### src/rtl/cmamba_acc_pkg.sv
// Shared types and the per-lane requantisation helper for mac_row_accumulator.
package cmamba_acc_pkg;

    typedef enum logic [2:0] {
        MODE_MAC   = 3'b000,
        MODE_OUTER = 3'b011
    } mode_e;

    typedef enum logic {
        S_IDLE = 1'b0,
        S_ACC  = 1'b1
    } state_e;

    // Lanes are widened to this before rounding so the +half never wraps.
    localparam int WIDE_W = 64;
    typedef logic signed [WIDE_W-1:0] wide_t;

    function automatic wide_t requant_sat(input wide_t x, input int frac_bits, input int out_width);
        wide_t rnd;
        wide_t hi;
        wide_t lo;
        rnd = (x + (wide_t'(1) <<< (frac_bits - 1))) >>> frac_bits;
        hi  = (wide_t'(1) <<< (out_width - 1)) - wide_t'(1);
        lo  = -(wide_t'(1) <<< (out_width - 1));
        if (rnd > hi) return hi;
        if (rnd < lo) return lo;
        return rnd;
    endfunction

endpackage

### src/rtl/acc_out_fifo.sv
// Two-entry FIFO carrying requantised row results (vector + tag) toward writeback.
module acc_out_fifo #(
    parameter int W = 72
) (
    input  logic         clk,
    input  logic         rst_n,
    input  logic         push_i,
    input  logic [W-1:0] din_i,
    input  logic         pop_i,
    output logic [W-1:0] dout_o,
    output logic         full_o,
    output logic         empty_o
);
    logic [W-1:0] mem_q [2];
    logic         wr_ptr_q;
    logic         rd_ptr_q;
    logic [1:0]   cnt_q;
    logic         do_pop;
    logic         do_push;

    assign full_o  = (cnt_q == 2'd2);
    assign empty_o = (cnt_q == 2'd0);
    assign dout_o  = mem_q[rd_ptr_q];
    assign do_pop  = pop_i & ~empty_o;
    // A full FIFO still takes a push when the head leaves on the same edge.
    assign do_push = push_i & (~full_o | do_pop);

    always_ff @(posedge clk or negedge rst_n) begin
        if (!rst_n) begin
            mem_q[0] <= '0;
            mem_q[1] <= '0;
            wr_ptr_q <= 1'b0;
            rd_ptr_q <= 1'b0;
            cnt_q    <= 2'd0;
        end else begin
            if (do_push) begin
                mem_q[wr_ptr_q] <= din_i;
                wr_ptr_q        <= ~wr_ptr_q;
            end
            if (do_pop) rd_ptr_q <= ~rd_ptr_q;
            cnt_q <= cnt_q + {1'b0, do_push} - {1'b0, do_pop};
        end
    end

endmodule

### src/rtl/mac_row_accumulator.sv
// Accumulates K_TILES reduced vectors (MAC) or passes beats through (OUTER), then requantises into a 2-deep FIFO.
// Optional macro ROW_ACC_RELU_EN forces negative output lanes to zero.
module mac_row_accumulator
    import cmamba_acc_pkg::*;
#(
    parameter int TILE_SIZE = 4,
    parameter int ACC_WIDTH = 32,
    parameter int OUT_WIDTH = 16,
    parameter int FRAC_BITS = 8,
    parameter int K_TILES   = 16,
    parameter int TAG_WIDTH = 8
) (
    input  logic                                 clk,
    input  logic                                 rst_n,
    input  logic [2:0]                           mode,
    input  logic                                 valid_reduced,
    input  logic [TILE_SIZE-1:0][ACC_WIDTH-1:0]  reduced_vec,
    input  logic                                 clear,
    output logic                                 out_valid,
    input  logic                                 out_ready,
    output logic [TILE_SIZE-1:0][OUT_WIDTH-1:0]  out_vec,
    output logic [TAG_WIDTH-1:0]                 out_tag,
    output logic                                 busy,
    output logic                                 err_ovf,
    output logic                                 err_mode
);
    localparam int SUM_WIDTH = ACC_WIDTH + $clog2(K_TILES);
    localparam int KW        = (K_TILES > 1) ? $clog2(K_TILES) : 1;
    localparam int PAY_W     = TAG_WIDTH + TILE_SIZE * OUT_WIDTH;

    state_e                        state_q, state_d;
    logic [KW-1:0]                 k_cnt_q, k_cnt_d;
    logic signed [SUM_WIDTH-1:0]   acc_q [TILE_SIZE];
    logic signed [SUM_WIDTH-1:0]   acc_d [TILE_SIZE];
    logic signed [SUM_WIDTH-1:0]   beat_ext [TILE_SIZE];
    logic signed [SUM_WIDTH-1:0]   sum [TILE_SIZE];
    logic signed [SUM_WIDTH-1:0]   res_p0_q [TILE_SIZE];
    logic signed [SUM_WIDTH-1:0]   res_d [TILE_SIZE];
    logic                          vld_p0_q, vld_d;
    logic [TAG_WIDTH-1:0]          tag_q;
    logic                          err_mode_q, err_mode_d;
    logic                          err_ovf_q;
    logic [TILE_SIZE-1:0][OUT_WIDTH-1:0] q_lane;
    logic [PAY_W-1:0]              fifo_dout;
    logic                          fifo_full;
    logic                          fifo_empty;

    always_comb begin
        for (int i = 0; i < TILE_SIZE; i++) begin
            beat_ext[i] = SUM_WIDTH'($signed(reduced_vec[i]));
            sum[i]      = acc_q[i] + beat_ext[i];
        end
    end

    // Stage p0: accept beat, update accumulator, capture full-precision result
    always_comb begin
        state_d    = state_q;
        k_cnt_d    = k_cnt_q;
        acc_d      = acc_q;
        res_d      = res_p0_q;
        vld_d      = 1'b0;
        err_mode_d = err_mode_q;
        if (clear) begin
            state_d = S_IDLE;
            k_cnt_d = '0;
            acc_d   = '{default: '0};
        end else if (mode == MODE_MAC) begin
            if (valid_reduced) begin
                if (k_cnt_q == KW'(K_TILES - 1)) begin
                    res_d   = sum;
                    vld_d   = 1'b1;
                    acc_d   = '{default: '0};
                    k_cnt_d = '0;
                    state_d = S_IDLE;
                end else begin
                    acc_d   = sum;
                    k_cnt_d = k_cnt_q + KW'(1);
                    state_d = S_ACC;
                end
            end
        end else begin
            if (k_cnt_q != '0) begin
                err_mode_d = 1'b1;
                acc_d      = '{default: '0};
                k_cnt_d    = '0;
                state_d    = S_IDLE;
            end
            if (mode == MODE_OUTER && valid_reduced) begin
                res_d = beat_ext;
                vld_d = 1'b1;
            end
        end
    end

    // Stage p1: requantise and push into the output FIFO
    always_comb begin
        for (int i = 0; i < TILE_SIZE; i++) begin
            q_lane[i] = OUT_WIDTH'(requant_sat(wide_t'(res_p0_q[i]), FRAC_BITS, OUT_WIDTH));
`ifdef ROW_ACC_RELU_EN
            if (q_lane[i][OUT_WIDTH-1]) q_lane[i] = '0;
`endif
        end
    end

    always_ff @(posedge clk or negedge rst_n) begin
        if (!rst_n) begin
            state_q    <= S_IDLE;
            k_cnt_q    <= '0;
            vld_p0_q   <= 1'b0;
            tag_q      <= '0;
            err_mode_q <= 1'b0;
            err_ovf_q  <= 1'b0;
            for (int i = 0; i < TILE_SIZE; i++) begin
                acc_q[i]    <= '0;
                res_p0_q[i] <= '0;
            end
        end else begin
            state_q    <= state_d;
            k_cnt_q    <= k_cnt_d;
            acc_q      <= acc_d;
            res_p0_q   <= res_d;
            vld_p0_q   <= vld_d;
            err_mode_q <= err_mode_d;
            // A result dropped on a full FIFO still consumes its tag.
            if (vld_p0_q) begin
                tag_q <= tag_q + TAG_WIDTH'(1);
                if (fifo_full && !out_ready) err_ovf_q <= 1'b1;
            end
        end
    end

    acc_out_fifo #(.W(PAY_W)) u_fifo (
        .clk     (clk),
        .rst_n   (rst_n),
        .push_i  (vld_p0_q),
        .din_i   ({tag_q, q_lane}),
        .pop_i   (out_ready),
        .dout_o  (fifo_dout),
        .full_o  (fifo_full),
        .empty_o (fifo_empty)
    );

    assign {out_tag, out_vec} = fifo_dout;
    assign out_valid = ~fifo_empty;
    assign busy      = (state_q == S_ACC);
    assign err_ovf   = err_ovf_q;
    assign err_mode  = err_mode_q;

endmodule

### config.mk
export PLATFORM = asap7
export DESIGN_NAME = mac_row_accumulator
export DESIGN_NICKNAME = d
export VERILOG_FILES = /design/src/rtl/cmamba_acc_pkg.sv /design/src/rtl/acc_out_fifo.sv /design/src/rtl/mac_row_accumulator.sv
export SDC_FILE = /design/constraint.sdc
export NUM_CORES = 1
export LEC_CHECK = 0
export ABC_CLOCK_PERIOD_IN_PS = 907
export BUFFER_PORTS_ARGS = -buffer_cell BUFx4_ASAP7_75t_R
export CORE_ASPECT_RATIO = 0.8
export CORE_MARGIN = 1.2
export CORE_UTILIZATION = 65
export CORNER = BC
export DETAILED_ROUTE_END_ITERATION = 16
export PLACE_DENSITY_LB_ADDON = 0.25
export SYNTH_ARGS = -nofsm -noshare
export SYNTH_HDL_FRONTEND = slang
export SYNTH_SLANG_ARGS = --single-unit
### constraint.sdc
# times in ps, capacitances in fF
create_clock -name clk -period 907 [get_ports clk]
set_input_delay 45.35 -clock clk [delete_from_list [all_inputs] [get_ports clk]]
set_output_delay 45.35 -clock clk [all_outputs]
set_load 2 [all_outputs]
==> results.cfg, run 1 <==
[status]
status = finished with violations
violations = negative hold slack

[floorplan]
rows = 88
die_w_um = 32.45
start_util_pct = 65.93
core_area_sq_um = 712.1
pin_count = 212
die_h_um = 26.44
dieArea_sq_um = 857.8

[global_route]
grt.m4_usage_pct = 4.346
grt_overflow = 0
busiest_layer = M2
grt_pass1_vias = 30070
grt_max_degree = 150
groute.layer.m2.usage_pct = 37.87
globalRouteTotalUtil_pct = 13.92
grt_pass1_wl_mm = 15.86
grt_use_m3_pct = 24.69

[cts]
clk_pin_slew_ps = 14
postCtsResizedCells = 0
htree_levels = 1
insertion_delay_ps = 75
cts.sinks = 424
clockBufferDepth = 3
cts_tree = done
cts-root-buf = BUFx8
cts_buffers = 23

[route]
drtIter0Drc = 1096
wl_per_cell_um = 2.417
dr.pass1.iters = 7
num_vias = 35030
drtAntennaViolNets = 0
viasPerCell = 8.255
wirelength_mm = 10.26
post-route-drc-count = 0

[placed_design]
dpl.cell_count = 4186
gp_congestion = 0.6080
io_buffers = 211
post-dp-hpwl_mm = 7.583

[final_layout]
diodes = 0
syn_to_final_growth_pct = 9.888
drive_gt1_share_pct = 34.60
nNetsFinal = 4147
stdcell_count = 4244

[yosys]
syn_inst = 3491
async_flop_share_pct = 100.0
synth_area_per_cell_sq_um = 0.1345
synth_cell_type_count = 50
synth_top_flop_cell = DFFASRHQNx1
yosys_warnings = 1
syn_area_sq_um = 469.5
ys_seq_area_share_pct = 34.24
ys_ff_latch = 424

[timing]
period_needed_ps = 463.6
final.setup.tns_ps = 0
tightest_slew_ps = 294.9
timing.hold.ws_ps = -1.805
hold_violations = 2
rsz0062_at_grt = false
finClkSkew_ps = 8.705
fmaxAchievable_mhz = 2157
drv_slew = 0
setup_viol = 0
timing.final.crit_share_pct = 51.11
slew_headroom_pct = 7.852

[power]
p_per_area_nw_per_um2 = 4838
leakagePower_uw = 0.3060
ir_drop_uv = 3388

[worst_hold_path]
hp-class = primary input to asynchronous set/reset pin

[worst_setup_path]
cp.arrival_ps = 530
endpoint_kind = flop
cp_data_required_time_ps = 974
worstSetupPathType = flop to flop
r2r.worst_path.cells = 11
start_kind = flop
critPathMaxFanout = 10

[run]
drv_cap = 0
## what timing repair did
action,in CTS,in global routing
endpoints found under the hold margin,44,0
hold buffers,16,0
setup buffers,0,0
## kinds of logic (layout without fill, tap and decap cells)
group / Yosys count / in the layout / share of synthesized area [%]
xor gates and xnor gates: 318 / 318 / 10.86
and+or+nand+nor: 1073 / 1073 / 20.75
DFF: 424 / 424 / 34.24
AOI/OAI and AO/OA: 1050 / 1050 / 25.64
adders and majority gates: 77 / 77 / 2.214
buffers and inverters: 548 / 657 / 6.289
other: 1 / 424 / 0.009317
## power by group
part	internal (uW)	switching [uW]
sequential	775	155
combinational	570	472
clock	271	253
## registers in the layout, summed over array words and instances, names as in the netlist
register and cells:
acc_q 144, busy 1, err_mode 1, err_ovf 1, k_cnt_q 4, res_p0_q 116, tag_q 8, u_fifo.cnt_q 2
u_fifo.mem_q 144, u_fifo.rd_ptr_q 1, u_fifo.wr_ptr_q 1, vld_p0_q 1
## metrics by stage
stage | setup slack [ps] | hold slack [ps] | cell area, sq um | util [%] | total power, uW
2_1_floorplan | 495.3 | 28.45 | 488.0 | - | 1719
3_3_place_gp | 444.8 | 37.81 | 504.7 | 70.88 | 1968
3_5_place_dp | 439.1 | 37.87 | 505.1 | 70.94 | 1979
4_1_cts | 434.2 | 1.630 | 515.6 | 72.40 | 2495
5_1_grt | 434.3 | 1.320 | 515.9 | 72.45 | 2572
6_report | 443.4 | -1.805 | 515.9 | 72.45 | 2496
## path summary, 6_finish.rpt
kind	slack (ps)	startpoint	endpoint
max	443	res_p0_q[44]	u_fifo.mem_q[32]
min	-2	rst_n	u_fifo.mem_q[77]
max reg2reg	443	res_p0_q[44]	u_fifo.mem_q[32]
min reg2reg	38	err_mode	err_mode
max in group asynchronous	719	rst_n	vld_p0_q
min in group clk	6	reduced_vec[96]	acc_q[0]
## critical path, stage by stage, from the launching register on
cell and delay, ps:
DFFASRHQNx1 58, OR5x1 52, OR5x1 52, OR3x1 41, OR5x1 48, OR3x1 26, AND2x2 17, OR5x1 31
OR5x1 58, AND2x4 28, AO21x1 19, OA21x2 18
## cell type report
type,count,area [sq um]
Inverter,367,16.07
Clock buffer,35,8.704
Tie cell,424,18.55
Sequential cell,424,160.7
Timing Repair Buffer,249,25.40
Tap cell,221,6.444
Fill cell,3685,196.2
Multi-Input combinational cell,2518,279.4
Clock inverter,6,0.5832
## layout by cell type (no fill, tap or decap), drive strengths merged, types with 100 or more instances in the layout
| master | synthesis | layout |
|---|---|---|
| TIEHI | 1 | 424 |
| BUF | 181 | 284 |
| DFFASRHQN | 424 | 424 |
| AND3 | 143 | 143 |
| AO21 | 234 | 234 |
| NAND2 | 288 | 288 |
| OA21 | 248 | 248 |
| INV | 367 | 373 |
| OR3 | 122 | 122 |
| AOI21 | 100 | 100 |
| AND2 | 240 | 240 |
| XNOR2 | 255 | 255 |
| OA211 | 111 | 111 |
## metal layers
layer	vias to the layer above	share of wire (%)	wire [um]
M6	0	0	0
M3	2808	44	4477
M1	12740	-	-
M7	-	0	0
M4	209	17	1736
M5	0	2.6	270
M2	19280	37	3774
## Yosys cell counts (all sizes together) (59+ instances only)
cell         n  area, sq um
XOR2        63        10.10
OR2         71        6.240
XNOR2      255        40.90
AND3       143        12.51
AND2       240        21.05
MAJ         73        9.579
DFFASRHQN  424        160.7
NAND2      288        25.19
NOR2        64        5.599
OR3        122        10.83
BUF        181        13.47
OR4         59        6.036
AO21       234        20.53
OA21       248        25.31
AOI21      100        11.66
INV        367        16.05
OAI22       62        9.040
OAI21       80        9.331
OA211      111        12.95
Power figures use the tool's default switching activity.
==> run 2: changes to the inputs <==
Settings changed: ABC_CLOCK_PERIOD_IN_PS 907 to 482, CORE_UTILIZATION 65 to 62.
Clock period 907 ps to 482 ps, I/O delays scaled along.
==> run 2 against run 1 <==
Effect of this change:
- critical endpoint is now u_fifo.mem_q[38]
- largest power group unchanged
- combinational power grew 93%
- worst setup slack got worse by 420 ps
- non-clock buffer count increased by 220
- the run ends with max-slew violations unresolved
- critical path type unchanged
- routed wire length grew 2.0%
- utilization is 1.1 points lower
- clock power grew 86%
- largest cell class unchanged
==> results.cfg, run 2 (synthesized netlist as in run 1, its figures left out) <==
[timing]
timing.hold.ws_ps = 1.973
fin_ws_ps = 27.54
timing.final.crit_share_pct = 94.29
drv_slew = 38
final.setup.tns_ps = 0
finClkSkew_ps = 10.81
fmaxAchievable_mhz = 2200
period_needed_ps = 454.5
rsz0062_at_grt = false
hold_violations = 0
tightest_slew_ps = 333.3
slew_headroom_pct = -4.155
setup_viol = 0

[worst_hold_path]
hold_depth = 5
hp-class = primary input to flop

[floorplan]
dieArea_sq_um = 895.9
die_w_um = 33.17
pin_count = 212
die_h_um = 27.01
rows = 90
start_util_pct = 62.99
core_area_sq_um = 745.3

[route]
top_layer = M5
drtAntennaViolNets = 0
num_vias = 35750
drtIter0Drc = 1043
wl_m3_mm = 4.700
wl_m4_mm = 1.654
wl_per_cell_um = 2.342
viasPerCell = 8.002
dr.pass1.iters = 4
post-route-drc-count = 0
wirelength_mm = 10.46
m2_length_mm = 3.888

[final_layout]
most-common-layout-cells = DFFASRHQNx1 (424), TIEHIx1 (424), INVx1 (366)
regArea_sq_um = 160.7
fillers = 3926
nNetsFinal = 4367
drive_gt1_share_pct = 37.96
design_area_sq_um = 532.2
multi_input_area_sq_um = 279.4
syn_to_final_growth_pct = 13.35
diodes = 0
reg.largest.list = acc_q: 144 flops, u_fifo.mem_q: 144 flops, res_p0_q: 116 flops

[global_route]
grt_overflow = 0
grt_pass1_vias = 30910
grt_pass1_wl_mm = 16.34
globalRouteTotalUtil_pct = 13.67
grt_max_degree = 112

[worst_setup_path]
critPathMaxFanout = 10
worstSetupPathType = flop to flop
start_kind = flop
r2r.worst_path.cells = 11
cp_slowest_cell = DFFASRHQNx1
endpoint_kind = flop
cp.arrival_ps = 519
reg2reg_slack_ps = 28
cpPeakStageDelay_ps = 57
cpMostUsedCell = OR5x1
cp_data_required_time_ps = 547
path_cells = OR5x1 -> OR5x1 -> OR3x1 -> OR5x1 -> OR3x1 -> AND2x2 -> OR5x1 -> OR5x1 -> AND2x4 -> AO21x1 -> OA21x2

[cts]
hold_buffers = 218
postCtsResizedCells = 0
insertion_delay_ps = 77
clk_pin_slew_ps = 20
cts.sinks = 424
cts_tree = done
clockBufferDepth = 3
postCtsSetupBuffers = 0
cts-root-buf = BUFx8
cts_buffers = 23
htree_levels = 1

[run]
drv_cap = 0

[status]
status = finished with violations
violations = max-slew violations

[power]
p_per_area_nw_per_um2 = 8888
power.total_uw = 4730
ir_drop_uv = 5792
leakagePower_uw = 0.3172

[placed_design]
gp_congestion = 0.6086
dp_slack_ps = 40.70
io_buffers = 211
post-dp-hpwl_mm = 7.715
dpl_cell_area_sq_um = 507.0
==> run 2: final timing paths <==
kind / startpoint / to
max: res_p0_q[44] / u_fifo.mem_q[38]
min: reduced_vec[6] / acc_q[114]
max reg2reg: res_p0_q[44] / u_fifo.mem_q[38]
min reg2reg: u_fifo.mem_q[9] / u_fifo.mem_q[9]
max in group asynchronous: rst_n / u_fifo.mem_q[25]
min in group asynchronous: rst_n / acc_q[100]
==> run 2: through the flow <==
stage                     util, %  cells
final                       71.40   4467
after global routing        71.40   4467
after CTS                   71.38   4465
after detailed placement    68.03   4208
after global placement      68.03   4208
after floorplan                 -   3914
==> run 2: area by class of cell <==
cell class	count	area share, %
tie	424	3.485
multi-input combinational	2518	52.51
clock inverter	8	0.1343
clock buffer	31	1.570
inverter	367	3.019
timing repair buffer	469	7.841
tap	226	1.238
sequential	424	30.20
==> run 2: power breakdown <==
group / internal (uW) / switching, uW / total [uW] / leakage [uW]
logic: 1090 / 912 / 2010 / 0.260
registers: 1460 / 289 / 1750 / 0.0482
clock network: 498 / 479 / 976 / 0.00878
total: 3050 / 1680 / 4730 / 0.317
==> run 2: critical path: cells and delay by family, from the launching register on <==
kind	cells	cell delay (ps)
AOI/OAI and AO/OA	2	37
and+or+nand+nor	9	345
DFF	1	57
==> run 2: per-layer routing <==
layer | track usage, % | vias up
M1 | - | 13170
M2 | 36.84 | 19550
M3 | 25.38 | 2806
M4 | 3.404 | 213
M5 | 1.686 | 0
M6 | 0 | 0
M7 | 0 | -
==> run 3: changes to the inputs <==
==> constraint.sdc (replaced) <==
# times in ps, capacitances in fF
create_clock -name clk -period 482 [get_ports clk]
set_input_delay 96.4 -clock clk [delete_from_list [all_inputs] [get_ports clk]]
set_output_delay 96.4 -clock clk [all_outputs]
set_load 2 [all_outputs]
==> run 3 against run 2 <==
Effect of this change:
- the run still ends with max-slew violations unresolved
- clock power rose by 0.9%
- global-route usage fell by 0.31 points
- fmax rose by 0.54%
- hold slack improved by 18 ps
- register-to-register slack improved by 2 ps
- worst setup slack improved by 2.4 ps
- critical path depth did not move
- utilization fell by 2.0 points
- final cell count fell by 4.7%
- critical endpoint is now u_fifo.mem_q[32]
- largest power group unchanged
==> results.cfg, run 3 (synthesized netlist as in run 1, its figures left out) <==
[route]
viasPerCell = 8.186
post-route-drc-count = 0
m2_length_mm = 3.889
drtAntennaViolNets = 0
wirelength_mm = 10.29
dr.pass1.iters = 4
drtIter0Drc = 824
wl_m4_mm = 1.557
wl_m3_mm = 4.551
num_vias = 34860
wl_per_cell_um = 2.416

[worst_setup_path]
critical_path.top_delay_family = simple AND/OR/NAND/NOR gates
cpPeakStageDelay_ps = 58
start_kind = flop
cp_data_required_time_ps = 545
path_cells = OR5x1 -> OR5x1 -> OR3x1 -> OR5x1 -> OR3x1 -> AND2x2 -> OR5x1 -> OR5x1 -> AND2x4 -> AO21x1 -> OA21x2
endpoint_kind = flop
cp.arrival_ps = 515
cpMostUsedCell = OR5x1
crit_buf_inv = 0
critPathMaxFanout = 10
worstSetupPathType = flop to flop
cp_slowest_cell = DFFASRHQNx1

[cts]
postCtsSetupBuffers = 0
cts_buffers = 23
postCtsResizedCells = 0
hold_buffers = 0
cts_tree = done
cts.sinks = 424
clk_pin_slew_ps = 17
insertion_delay_ps = 74
htree_levels = 1
clockBufferDepth = 3
cts-root-buf = BUFx8

[status]
violations = max-slew violations
status = finished with violations

[placed_design]
post-dp-hpwl_mm = 7.769
gp_congestion = 0.6117
io_buffers = 211
dp_slack_ps = 38.51

[timing]
period_needed_ps = 452.0
fin_ws_ps = 29.97
setup_viol = 0
finClkSkew_ps = 8.352
final.setup.tns_ps = 0
timing.hold.ws_ps = 19.74
tightest_slew_ps = 383.1
slew_headroom_pct = -19.72
drv_slew = 65
hold_violations = 0
fmaxAchievable_mhz = 2212
rsz0062_at_grt = false
timing.final.crit_share_pct = 93.78

[final_layout]
drive_gt1_share_pct = 34.76
diodes = 0
reg.largest.list = acc_q: 144 flops, u_fifo.mem_q: 144 flops, res_p0_q: 116 flops
most-common-layout-cells = DFFASRHQNx1 (424), TIEHIx1 (424), INVx1 (366)
syn_to_final_growth_pct = 10.20
nNetsFinal = 4160

[floorplan]
dieArea_sq_um = 895.9
core_area_sq_um = 745.3
die_w_um = 33.17
die_h_um = 27.01
pin_count = 212
start_util_pct = 62.99
rows = 90

[power]
p_sw_uw = 1661
pwr-share-clk_pct = 20.9
p_comb_share_pct = 41.8
swShare_pct = 35.30
pwr-share-seq_pct = 37.2
p_per_area_nw_per_um2 = 9093
leakagePower_uw = 0.3083
ir_drop_uv = 4911
internal-power_uw = 3043

[worst_hold_path]
hp-class = primary input to asynchronous set/reset pin

[global_route]
grt_max_degree = 112
grt_overflow = 0
grt_pass1_wl_mm = 15.94
globalRouteTotalUtil_pct = 13.36
grt_pass1_vias = 30070

[run]
drv_cap = 0
run 3: changes by cell type in the layout (fill, tap and decap cells not counted):
cell	before	now
BUFx12	2	5
CKINVDCx8	0	1
BUFx2	221	5
INVx4	2	0
INVx3	4	1
BUFx3	25	40
INVx8	1	0
BUFx8	9	6
BUFx6f	13	11
run 3: metal layers:
metal  GRT usage [%]  up-vias  share of wire, %
M6                 0        0                 0
M1                 -    12760                 -
M5             2.263        2               2.8
M7                 0        -                 0
M3             24.27     2573                44
M2             35.52    19320                38
M4             3.943      210                15
run 3: worst paths after layout:
check / from / end / slack [ps] / depth (start not counted)
worst max-delay path: res_p0_q[43] / u_fifo.mem_q[32] / 30 / 11
worst min-delay path: rst_n / acc_q[41] / 20 / 1
worst max register to register: res_p0_q[43] / u_fifo.mem_q[32] / 30 / 11
worst min register to register: err_mode / err_mode / 39 / 1
max in group asynchronous: rst_n / u_fifo.mem_q[90] / 230 / 2
min in group clk: err_mode / err_mode / 39 / 1
run 3: power groups by stage:
stage,Combinational (uW),Clock [uW],Sequential (uW)
2_1_floorplan,1520,0,1710
3_3_place_gp,1950,0,1770
3_5_place_dp,1970,0,1770
4_1_cts,1970,990,1750
5_1_grt,2060,1030,1770
6_report,1970,985,1750
run 3: final cells by class:
class                           count  area (sq um)
Tie cell                          424         18.55
Multi-Input combinational cell   2518         279.4
Timing Repair Buffer              262         26.71
Inverter                          367         16.07
Fill cell                        3980         227.9
Clock buffer                       35         8.821
Tap cell                          226         6.590
Sequential cell                   424         160.7
Clock inverter                      3        0.4957
run 3: worst reg2reg max path: stages, from the launching register on:
cell and delay, ps:
DFFASRHQNx1 58, OR5x1 51, OR5x1 53, OR3x1 41, OR5x1 48, OR3x1 27, AND2x2 17, OR5x1 32
OR5x1 52, AND2x4 26, AO21x1 20, OA21x2 19
run 3: metrics by stage:
stage	std cells	util, %	power (uW)	area [sq um]
6_report	4259	69.42	4704	517.4
5_1_grt	4259	69.42	4851	517.4
4_1_cts	4259	69.42	4711	517.4
3_5_place_dp	4221	68.17	3742	508.1
3_3_place_gp	4221	68.17	3719	508.1
2_1_floorplan	3914	-	3235	488.0
